**src/rtl/instr_fetch_seq.sv**
```systemverilog
// Fetch sequencer: drives PC to a combinational instruction ROM,
// latches and decodes the word, issues it, and counts retirements.
module instr_fetch_seq #(
  parameter int          PC_WIDTH    = 8,
  parameter int          INSTR_WIDTH = 16,
  parameter logic [7:0]  RESET_PC    = 8'h00
) (
  input  logic                   clk,
  input  logic                   rst,
  output logic [PC_WIDTH-1:0]    pc,
  input  logic [INSTR_WIDTH-1:0] rom_data,
  input  logic                   stall,
  input  logic                   exec_done,
  input  logic [PC_WIDTH-1:0]    jump_target,
  output logic [INSTR_WIDTH-1:0] instr,
  output logic                   instr_valid,
  output logic [2:0]             rd,
  output logic [7:0]             imm8,
  output logic                   is_mem,
  output logic                   is_store,
  output logic                   is_ori,
  output logic                   is_jump,
  output logic                   is_nop,
  output logic [15:0]            retired_cnt
);

  localparam logic [0:0] FETCH = 1'b0;
  localparam logic [0:0] ISSUE = 1'b1;

  localparam logic [PC_WIDTH-1:0] PC_ONE = 1;
  localparam logic [PC_WIDTH-1:0] PC_RST = PC_WIDTH'(RESET_PC);

  logic [0:0] state;
  logic       retire;

  // Field decode straight off the latched instruction register
  always_comb begin
    rd       = instr[10:8];
    imm8     = instr[7:0];
    is_mem   = (instr[15:12] == 4'b1010);
    is_store = is_mem & instr[11];
    is_ori   = (instr[15:11] == 5'b00101);
    is_jump  = (instr[15:12] == 4'b1001);
    is_nop   = (instr == '0);
  end

  // Issue handshake; a NOP retires without waiting on the datapath
  always_comb begin
    instr_valid = (state == ISSUE);
    retire      = instr_valid & (exec_done | is_nop);
  end

  // Sequencer state, PC, instruction latch and retire counter
  always_ff @(posedge clk or posedge rst) begin
    if (rst) begin
      state       <= FETCH;
      pc          <= PC_RST;
      instr       <= '0;
      retired_cnt <= '0;
    end else begin
      unique case (state)
        FETCH: begin
          if (!stall) begin
            instr <= rom_data;
            state <= ISSUE;
          end
        end
        ISSUE: begin
          if (retire) begin
            pc          <= is_jump ? jump_target : pc + PC_ONE;
            retired_cnt <= retired_cnt + 16'd1;
            state       <= FETCH;
          end
        end
        default: state <= FETCH;
      endcase
    end
  end

endmodule

```
**config.mk**
```make
export PLATFORM = ihp-sg13g2
export DESIGN_NAME = instr_fetch_seq
export DESIGN_NICKNAME = d
export VERILOG_FILES = /design/src/rtl/instr_fetch_seq.sv
export SDC_FILE = /design/constraint.sdc
export NUM_CORES = 1
export LEC_CHECK = 0
export BUFFER_PORTS_ARGS = -buffer_cell sg13g2_buf_4
export CORE_ASPECT_RATIO = 0.9
export CORE_UTILIZATION = 45
export CTS_BUF_LIST = sg13g2_buf_8
export DETAILED_ROUTE_END_ITERATION = 10
export PLACE_DENSITY_LB_ADDON = 0.1
export SYNTH_ARGS = -nofsm -noshare
export SYNTH_HDL_FRONTEND = slang
export SYNTH_SLANG_ARGS = --single-unit
export TNS_END_PERCENT = 20
```
**constraint.sdc**
```tcl
create_clock -name clk -period 2.4 [get_ports clk]
set_input_delay 0.24 -clock clk [delete_from_list [all_inputs] [get_ports clk]]
set_output_delay 0.24 -clock clk [all_outputs]
set_load 0.05 [all_outputs]
```
==> Flow_metrics.wiki, run 1 <==
{| class="wikitable"
! Metric !! Value
|-
| Power after layout || 2.58 mW
|-
| Element type at the critical path start || register
|-
| Pin count of the biggest net entering global routing || 9
|-
| Final net count || 304
|-
| Post-cts sizing count || 0
|-
| Fraction of final layout cells with drive strength greater than 1 || 33.5%
|-
| Netlist cell types || 22
|-
| Placement-stage cell area || 4680 µm²
|-
| Final critical-path required period || 1.63 ns
|-
| Count of cells along the worst register-to-register path || 7
|-
| DPL Wire Length || 5.94 mm
|-
| Req. time, crit path || 2.45 ns
|-
| Total vias in the final route || 1567
|-
| Avg WL per Cell || 25.9 µm
|-
| Worst Setup Path Type || register to register
|-
| Vias in the first global route || 1702
|-
| Post-synthesis compound-gate area fraction || 7.82%
|-
| Routed wire length || 7.28 mm
|-
| Crit path arrival time || 1.68 ns
|-
| Area added between synthesis and finish || 39.9%
|-
| Endpoint class of the critical path || register
|-
| H-tree depth reported by CTS || 3
|-
| Least-Margin Pin Slew || 0.448 ns
|-
| Setup Skew || 0.00160 ns
|-
| Finished Layout Cells || 281
|-
| Setup violation total in the final timing report || 0
|-
| Post-synthesis net count || 215
|-
| Hold buffer count at cts || 0
|-
| Highest ir drop seen on vdd || 2.56 mV
|-
| Post-Layout Inst Area || 4930 µm²
|-
| Util after Layout || 67.0%
|-
| Vertical extent of the die || 119 µm
|-
| Type of the most critical hold path || primary input to register
|-
| Global-route usage over all layers || 6.91%
|-
| Post-synthesis share of cell area spent on xor and xnor gates || 6.59%
|-
| Sequential cell area fraction in the yosys report || 57.0%
|-
| Final setup margin || 0.768 ns
|-
| Yosys warnings || 1
|-
| Effective utilization at floorplan || 47.9%
|-
| Power density over the cells || 523 nW/µm²
|-
| Pre-Repair DR Iteration Count || 4
|-
| Number of max-fanout violations in the final report || 0
|-
| RSZ-0062 raised after global routing || no
|-
| Placeable core region || 7350 µm²
|-
| Post-synthesis area per instance || 18.8 µm²
|-
| Area of the die || 15300 µm²
|-
| TNS Setup || 0 ns
|-
| Fin Hold WS || 0.233 ns
|-
| Leading cell type in the layout, fill and taps excluded || sg13g2_buf_4
|-
| Dominant synthesized flop cell || sg13g2_dfrbpq_1
|-
| Count of maximum capacitance violations || 0
|-
| Initial antenna violation count || 0
|-
| ANT cells || 0
|-
| Result of the run || completed
|-
| First-pass GRT wire length || 11.4 mm
|-
| Final antenna-violating net count || 0
|-
| Critical path fanouts, max || 8
|-
| Post-CTS clock slew at the launch and capture registers of the worst setup and hold paths || 0.03 ns
|-
| Final-report max-slew violation count || 0
|-
| Max Fclk || 0.613 GHz
|-
| Number of cells after detailed placement || 265
|-
| Worst slack after detailed placement || 0.780 ns
|-
| Netlist area before placement || 3520 µm²
|-
| Clock root buffer || sg13g2_buf_8
|-
| Number of buffers added for setup after CTS || 0
|-
| DRC violations left || 0
|-
| Tapcells inserted || 0
|-
| Std cell rows || 21
|-
| Number of top-level pins || 85
|-
| Synthesized flop and latch total || 41
|-
| Via-per-instance ratio || 5.58
|-
| Total global routing overflow || 0
|-
| Fraction of synthesized area in multiplexers || 6.69%
|-
| Clock tree buffer depth || 2
|-
| PortBufs || 84
|-
| TritonCTS clock tree || done
|-
| Clock latency on the worst-skew pair || 0.17 ns
|-
| Area fraction in and, or, nand and nor cells after synthesis || 15.0%
|-
| Share of the clock period used by the worst path || 68.0%
|-
| Dominant combinational cell family by area after synthesis || simple AND/OR/NAND/NOR gates
|-
| Min-Delay Path Depth || 3
|-
| Max-slew headroom at the worst pin || 82.1%
|-
| Top library cells by usage in the layout, fill and taps aside || 84 x sg13g2_buf_4, 41 x sg13g2_dfrbpq_1, 21 x sg13g2_inv_1
|-
| CTS sink cnt || 41
|-
| Iteration-0 DRC Markers || 71
|-
| Die width || 128 µm
|-
| Final hold viol count || 0
|-
| CTS Buf Count || 9
|-
| Leakage power total || 195 nW
|-
| Post-Syn Instances || 187
|-
| Global placement routability congestion || 0.476
|}
==> cells by family after synthesis <==
logic type,after synthesis
muxes,13
buffers and inverters,34
and+or+nand+nor,55
AOI/OAI and AO/OA,28
xor gates and xnor gates,16
DFF,41
==> final cells by class <==
class / count / area [µm²]
fill: 343 / 2420
sequential: 41 / 2010
timing repair buffer: 98 / 1320
inverter: 14 / 76.2
clock inverter: 7 / 38.1
multi-input combinational: 112 / 1270
clock buffer: 9 / 212
==> where the power goes <==
group          switching, mW  internal [mW]
combinational          0.522          0.324
sequential             0.119           1.15
clock                  0.181          0.284
==> registers in the layout (all words and copies together) (netlist names) <==
register,cells
pc,8
instr,16
retired_cnt,16
instr_valid,1
==> layer usage <==
layer	wire length [µm]	vias to the layer above	GRT usage, %
Metal1	-	855	-
Metal5	0	-	0
Metal2	4100	697	17.1
Metal3	3110	15	11.1
Metal4	63	0	0
==> worst max-delay path, cell delays in order, from the launching register on <==
cell,delay [ns]
sg13g2_dfrbpq_1,0.20
sg13g2_nor4_1,0.24
sg13g2_nand4_1,0.29
sg13g2_a21oi_2,0.18
sg13g2_buf_1,0.16
sg13g2_buf_1,0.18
sg13g2_nand4_1,0.15
sg13g2_xnor2_1,0.11
==> synth_stat cells (2+ instances only) <==
| master | n | area share (%) |
|---|---|---|
| sg13g2_a21o_1 | 3 | 1.1 |
| sg13g2_a21oi_1 | 8 | 2.1 |
| sg13g2_a22oi_1 | 3 | 0.92 |
| sg13g2_and2_1 | 4 | 1.0 |
| sg13g2_and4_1 | 5 | 2.1 |
| sg13g2_buf_1 | 17 | 3.5 |
| sg13g2_buf_2 | 2 | 0.51 |
| sg13g2_dfrbpq_1 | 41 | 57 |
| sg13g2_inv_1 | 14 | 2.2 |
| sg13g2_mux2_1 | 13 | 6.7 |
| sg13g2_nand2_1 | 14 | 2.9 |
| sg13g2_nand2b_1 | 2 | 0.51 |
| sg13g2_nand3_1 | 11 | 2.8 |
| sg13g2_nand4_1 | 10 | 3.1 |
| sg13g2_nor2_1 | 2 | 0.41 |
| sg13g2_nor4_1 | 6 | 1.9 |
| sg13g2_o21ai_1 | 13 | 3.3 |
| sg13g2_xnor2_1 | 15 | 6.2 |
==> path summary, 6_finish.rpt <==
check                                                   end  slack, ns                         from
worst min-delay path                  instr[13]$_DFFE_PP0P_       0.23                 rom_data[13]
worst max register to register  retired_cnt[13]$_DFFE_PP0P_       0.77         instr[6]$_DFFE_PP0P_
max in group asynchronous              instr[7]$_DFFE_PP0P_       1.38                          rst
min in group asynchronous        retired_cnt[3]$_DFFE_PP0P_       0.49                          rst
worst min register to register  retired_cnt[15]$_DFFE_PP0P_       0.29  retired_cnt[15]$_DFFE_PP0P_
worst max-delay path            retired_cnt[13]$_DFFE_PP0P_       0.77         instr[6]$_DFFE_PP0P_
No activity file was read; power rests on OpenSTA's default activity.
==> inputs of run 2 (changes only) <==
==> constraint.sdc (replaced) <==
create_clock -name clk -period 1.66 [get_ports clk]
set_input_delay 0.166 -clock clk [delete_from_list [all_inputs] [get_ports clk]]
set_output_delay 0.166 -clock clk [all_outputs]
set_load 0.05 [all_outputs]
==> Flow_metrics.wiki, run 2 (synthesized netlist as in run 1, its figures left out) <==
{| class="wikitable"
! Metric !! Value
|-
| Most common cell type on the critical path || sg13g2_nand4_1
|-
| DRC violations left || 0
|-
| Standard cell with the maximum stage delay on the critical path || sg13g2_dfrbpq_1
|-
| Leading cell type in the layout, fill and taps excluded || sg13g2_buf_4
|-
| Global-route usage over all layers || 7.07%
|-
| Fraction of final layout cells with drive strength greater than 1 || 34.3%
|-
| Routed wire length || 7.36 mm
|-
| Crit path arrival time || 1.50 ns
|-
| Critical path fanouts, max || 8
|-
| TritonCTS clock tree || done
|-
| Power after layout || 3.73 mW
|-
| Share of the clock period used by the worst path || 87.1%
|-
| Clock tree buffer depth || 2
|-
| Setup Skew || 0.00307 ns
|-
| Iteration-0 DRC Markers || 57
|-
| Uppermost metal layer occupied by signal nets || Metal4
|-
| Final-report max-slew violation count || 0
|-
| Endpoint class of the critical path || register
|-
| Least-Margin Pin Slew || 0.286 ns
|-
| Routed length on Metal4 || 68 µm
|-
| Std cell rows || 21
|-
| Post-cts sizing count || 0
|-
| TNS Setup || 0 ns
|-
| CTS sink cnt || 41
|-
| CTS Buf Count || 9
|-
| CP delay by family, top || simple AND/OR/NAND/NOR gates
|-
| RSZ-0062 raised after global routing || no
|-
| Die width || 128 µm
|-
| Total vias in the final route || 1561
|-
| Cells along the critical path || nor4_1, nand4_1, a21oi_2, buf_1, nand4_1, xnor2_1
|-
| Global placement routability congestion || 0.493
|-
| Max-slew headroom at the worst pin || 88.6%
|-
| Number of top-level pins || 85
|-
| Clock latency on the worst-skew pair || 0.17 ns
|-
| Area of the die || 15300 µm²
|-
| Metal3 Wirelength || 3.15 mm
|-
| Max Fclk || 0.692 GHz
|-
| Top library cells by usage in the layout, fill and taps aside || 84 x sg13g2_buf_4, 41 x sg13g2_dfrbpq_1, 21 x sg13g2_inv_1
|-
| Effective utilization at floorplan || 47.9%
|-
| Pre-Repair DR Iteration Count || 4
|-
| H-tree depth reported by CTS || 3
|-
| Worst Setup Path Type || register to register
|-
| Type of the most critical hold path || primary input to register
|-
| Final antenna-violating net count || 0
|-
| Power density over the cells || 753 nW/µm²
|-
| Final hold viol count || 0
|-
| Vias in the first global route || 1666
|-
| Final setup margin || 0.215 ns
|-
| PortBufs || 84
|-
| Placeable core region || 7350 µm²
|-
| Crit. Startpoint || instr[12]$_DFFE_PP0P_
|-
| ANT cells || 0
|-
| Setup violation total in the final timing report || 0
|-
| Util after Layout || 67.4%
|-
| Initial antenna violation count || 0
|-
| Fin Hold WS || 0.157 ns
|-
| Via-per-instance ratio || 5.52
|-
| Area added between synthesis and finish || 40.7%
|-
| Post-CTS clock slew at the launch and capture registers of the worst setup and hold paths || 0.03 ns
|-
| Startpoint of the most critical hold path || rom_data[15]
|-
| Pin count of the biggest net entering global routing || 9
|-
| Clock root buffer || sg13g2_buf_8
|-
| First-pass GRT wire length || 11.5 mm
|-
| DPL Wire Length || 5.98 mm
|-
| Final net count || 306
|-
| Element type at the critical path start || register
|-
| Count of maximum capacitance violations || 0
|-
| Largest regs || instr: 16 flops, retired_cnt: 16 flops, pc: 8 flops
|-
| Delay of the slowest critical-path stage || 0.23 ns
|-
| Metal2 WL || 4.14 mm
|-
| WP buf/inv || 1
|-
| Worst slack after detailed placement || 0.210 ns
|-
| Result of the run || completed
|-
| Final critical-path required period || 1.45 ns
|-
| Total global routing overflow || 0
|-
| Leakage power total || 188 nW
|-
| Tapcells inserted || 0
|-
| Vertical extent of the die || 119 µm
|-
| Avg WL per Cell || 26.0 µm
|-
| Highest ir drop seen on vdd || 7.03 mV
|-
| R2r startpoint || instr[12]$_DFFE_PP0P_
|-
| Number of max-fanout violations in the final report || 0
|-
| Req. time, crit path || 1.71 ns
|}
==> run 2: cell types whose count changed in the layout (fill, tap and decap cells not counted), sizes merged <==
cell / delta
buf: +2
==> run 2: worst paths after layout <==
check                                         endpoint  slack, ns  cells after the start
min in group asynchronous  retired_cnt[11]$_DFFE_PP0P_       0.35                      2
hold reg to reg            retired_cnt[15]$_DFFE_PP0P_       0.28                      1
max in group asynchronous  retired_cnt[12]$_DFFE_PP0P_       0.89                      4
setup / recovery           retired_cnt[11]$_DFFE_PP0P_       0.21                      6
hold / removal                   instr[15]$_DFFE_PP0P_       0.16                      3
setup reg to reg           retired_cnt[11]$_DFFE_PP0P_       0.21                      6
==> run 2: cell type report <==
type / instances / area [µm²]
fill: 370 / 2400
sequential: 41 / 2010
timing repair buffer: 100 / 1340
multi-input combinational: 112 / 1280
clock buffer: 9 / 212
inverter: 14 / 76.2
clock inverter: 7 / 38.1
==> run 2: stage by stage <==
stage          cells  instance area [µm²]
4_1_cts          283                 4960
2_1_floorplan    187                 3530
5_1_grt          283                 4960
6_report         283                 4960
3_5_place_dp     267                 4710
3_3_place_gp     267                 4710
==> run 2: what timing repair did <==
item | 4_1_cts | 5_1_grt
hold buffers | 0 | 0
setup buffers | 0 | 0
setup endpoints to repair | 0 | 1
==> run 2: routing by layer <==
layer	global-route usage [%]	vias to the layer above
Metal1	-	857
Metal2	18.1	690
Metal3	10.9	14
Metal4	0	0
Metal5	0	-
==> run 2: report_power, final <==
part           internal (mW)  switching (mW)
registers               1.66           0.171
clock network          0.410           0.260
logic                  0.471           0.763
==> run 2: tightest hold or removal path: cells and delay by family <==
| kind | cells | cell delay [ns] |
|---|---|---|
| buffers and inverters | 1 | 0.06 |
| and+or+nand+nor | 1 | 0.03 |
| AOI/OAI and AO/OA | 1 | 0.04 |
==> inputs of run 3 (changes only) <==
--- a/config.mk
+++ b/config.mk
@@ -11,6 +11,7 @@
 export CTS_BUF_LIST = sg13g2_buf_8
 export DETAILED_ROUTE_END_ITERATION = 10
 export PLACE_DENSITY_LB_ADDON = 0.1
+export REMOVE_ABC_BUFFERS = 1
 export SYNTH_ARGS = -nofsm -noshare
 export SYNTH_HDL_FRONTEND = slang
 export SYNTH_SLANG_ARGS = --single-unit
==> Flow_metrics.wiki, run 3 (synthesized netlist as in run 1, its figures left out) <==
{| class="wikitable"
! Metric !! Value
|-
| Multi-input logic area || 1270 µm²
|-
| Total global routing overflow || 0
|-
| Post-Layout Inst Area || 4970 µm²
|-
| Vias in the first global route || 1634
|-
| Largest regs || instr: 16 flops, retired_cnt: 16 flops, pc: 8 flops
|-
| CTS sink cnt || 41
|-
| Fraction of final layout cells with drive strength greater than 1 || 34.0%
|-
| Result of the run || completed
|-
| Via-per-instance ratio || 5.38
|-
| Pin count of the biggest net entering global routing || 9
|-
| Total vias in the final route || 1532
|-
| Hold buffer count at cts || 0
|-
| Type of the most critical hold path || primary input to register
|-
| Final critical-path required period || 1.44 ns
|-
| Pre-Repair DR Iteration Count || 4
|-
| Area of all sequential standard cells || 2010 µm²
|-
| Least-Margin Pin Slew || 0.303 ns
|-
| Leakage power total || 192 nW
|-
| Routed wire length || 7.14 mm
|-
| Count of maximum capacitance violations || 0
|-
| First-pass GRT wire length || 11.3 mm
|-
| PortBufs || 84
|-
| Die width || 128 µm
|-
| Placeable core region || 7350 µm²
|-
| Final-report max-slew violation count || 0
|-
| Worst Setup Path Type || register to register
|-
| Vertical extent of the die || 119 µm
|-
| R2r endpoint || pc[7]$_DFFE_PP0P_
|-
| Area added between synthesis and finish || 41.0%
|-
| Tapcells inserted || 0
|-
| ANT cells || 0
|-
| Element type at the critical path start || register
|-
| Post-cts sizing count || 0
|-
| Iteration-0 DRC Markers || 69
|-
| Number of buffers added for setup after CTS || 0
|-
| Std cell rows || 21
|-
| Effective utilization at floorplan || 47.9%
|-
| Top library cells by usage in the layout, fill and taps aside || 85 x sg13g2_buf_4, 41 x sg13g2_dfrbpq_1, 21 x sg13g2_inv_1
|-
| RSZ-0062 raised after global routing || no
|-
| Leading cell type in the layout, fill and taps excluded || sg13g2_buf_4
|-
| Global placement routability congestion || 0.592
|-
| H-tree depth reported by CTS || 3
|-
| Setup slack on the worst flop-to-flop path || 0.22 ns
|-
| DPL Wire Length || 5.96 mm
|-
| TritonCTS clock tree || done
|-
| Initial antenna violation count || 0
|-
| Final net count || 308
|-
| Placement-stage cell area || 4720 µm²
|-
| Final hold viol count || 0
|-
| Global-route usage over all layers || 6.79%
|-
| Count of cells along the worst register-to-register path || 7
|-
| Number of top-level pins || 85
|-
| TNS Setup || 0 ns
|-
| Req. time, crit path || 1.70 ns
|-
| Endpoint class of the critical path || register
|-
| Startpoint of the most critical hold path || rom_data[13]
|-
| Share of the clock period used by the worst path || 86.5%
|-
| Endpoint, Worst Hold || instr[13]$_DFFE_PP0P_
|-
| R2r startpoint || instr[5]$_DFFE_PP0P_
|-
| Setup violation total in the final timing report || 0
|-
| Clock latency on the worst-skew pair || 0.17 ns
|-
| Post-CTS clock slew at the launch and capture registers of the worst setup and hold paths || 0.03 ns
|-
| Fin Hold WS || 0.156 ns
|-
| Critical path fanouts, max || 8
|-
| Power density over the cells || 749 nW/µm²
|-
| Highest ir drop seen on vdd || 5.38 mV
|-
| Crit path arrival time || 1.47 ns
|-
| CTS Buf Count || 9
|-
| Max-slew headroom at the worst pin || 87.9%
|-
| DRC violations left || 0
|-
| Max Fclk || 0.696 GHz
|-
| Min-Delay Path Depth || 3
|-
| Clock root buffer || sg13g2_buf_8
|-
| Avg WL per Cell || 25.0 µm
|-
| Number of max-fanout violations in the final report || 0
|-
| Setup Skew || 0.00139 ns
|-
| Area of the die || 15300 µm²
|-
| Final antenna-violating net count || 0
|-
| Count of filler cells inserted in the layout || 352
|-
| Clock tree buffer depth || 2
|}
[run 3: report_power, final]
part	switching [mW]	internal, mW	total (mW)
Sequential	0.175	1.66	1.83
Clock	0.249	0.410	0.660
Combinational	0.756	0.472	1.23
[run 3: critical path, stage by stage, from the launching register on]
cell,delay (ns)
sg13g2_dfrbpq_1,0.21
sg13g2_nor4_1,0.24
sg13g2_nand4_1,0.22
sg13g2_a21oi_2,0.14
sg13g2_buf_1,0.16
sg13g2_buf_1,0.18
sg13g2_o21ai_1,0.08
sg13g2_a22oi_1,0.08
[run 3: per-layer routing]
layer	up-vias	routed length (µm)	track usage [%]	part of all wire (%)
Metal1	861	-	-	-
Metal2	660	3960	17.2	55
Metal3	11	3110	10.7	44
Metal4	0	67	0	0.94
Metal5	-	0	0	0
[run 3: through the flow]
stage	cells	total power, mW	utilization [%]	setup WS [ns]
after floorplan	167	2.56	-	-0.0840
after global placement	269	3.08	64.2	0.232
after detailed placement	269	3.09	64.2	0.226
after CTS	285	3.76	67.6	0.203
after global routing	285	3.88	67.6	0.0582
final	285	3.72	67.6	0.224
[run 3: worst max path at each step]
stage	from	to	slack (ns)	cells after the start
CTS	instr[5]$_DFFE_PP0P_	pc[3]$_DFFE_PP0P_	0.20	7
floorplan	instr[12]$_DFFE_PP0P_	pc[3]$_DFFE_PP0P_	-0.08	5
finish	instr[5]$_DFFE_PP0P_	pc[7]$_DFFE_PP0P_	0.22	7
global placement	instr[6]$_DFFE_PP0P_	retired_cnt[7]$_DFFE_PP0P_	0.23	6
global route	instr[5]$_DFFE_PP0P_	pc[4]$_DFFE_PP0P_	0.06	7
detailed placement	instr[5]$_DFFE_PP0P_	pc[3]$_DFFE_PP0P_	0.23	7
[run 3: area by class of cell]
type                    count  area share [%]
repair buffers            102            27.4
clock inverters             7           0.767
flip-flops and latches     41            40.4
clock buffers               9            4.27
inverters                  14            1.53
multi-input cells         112            25.6
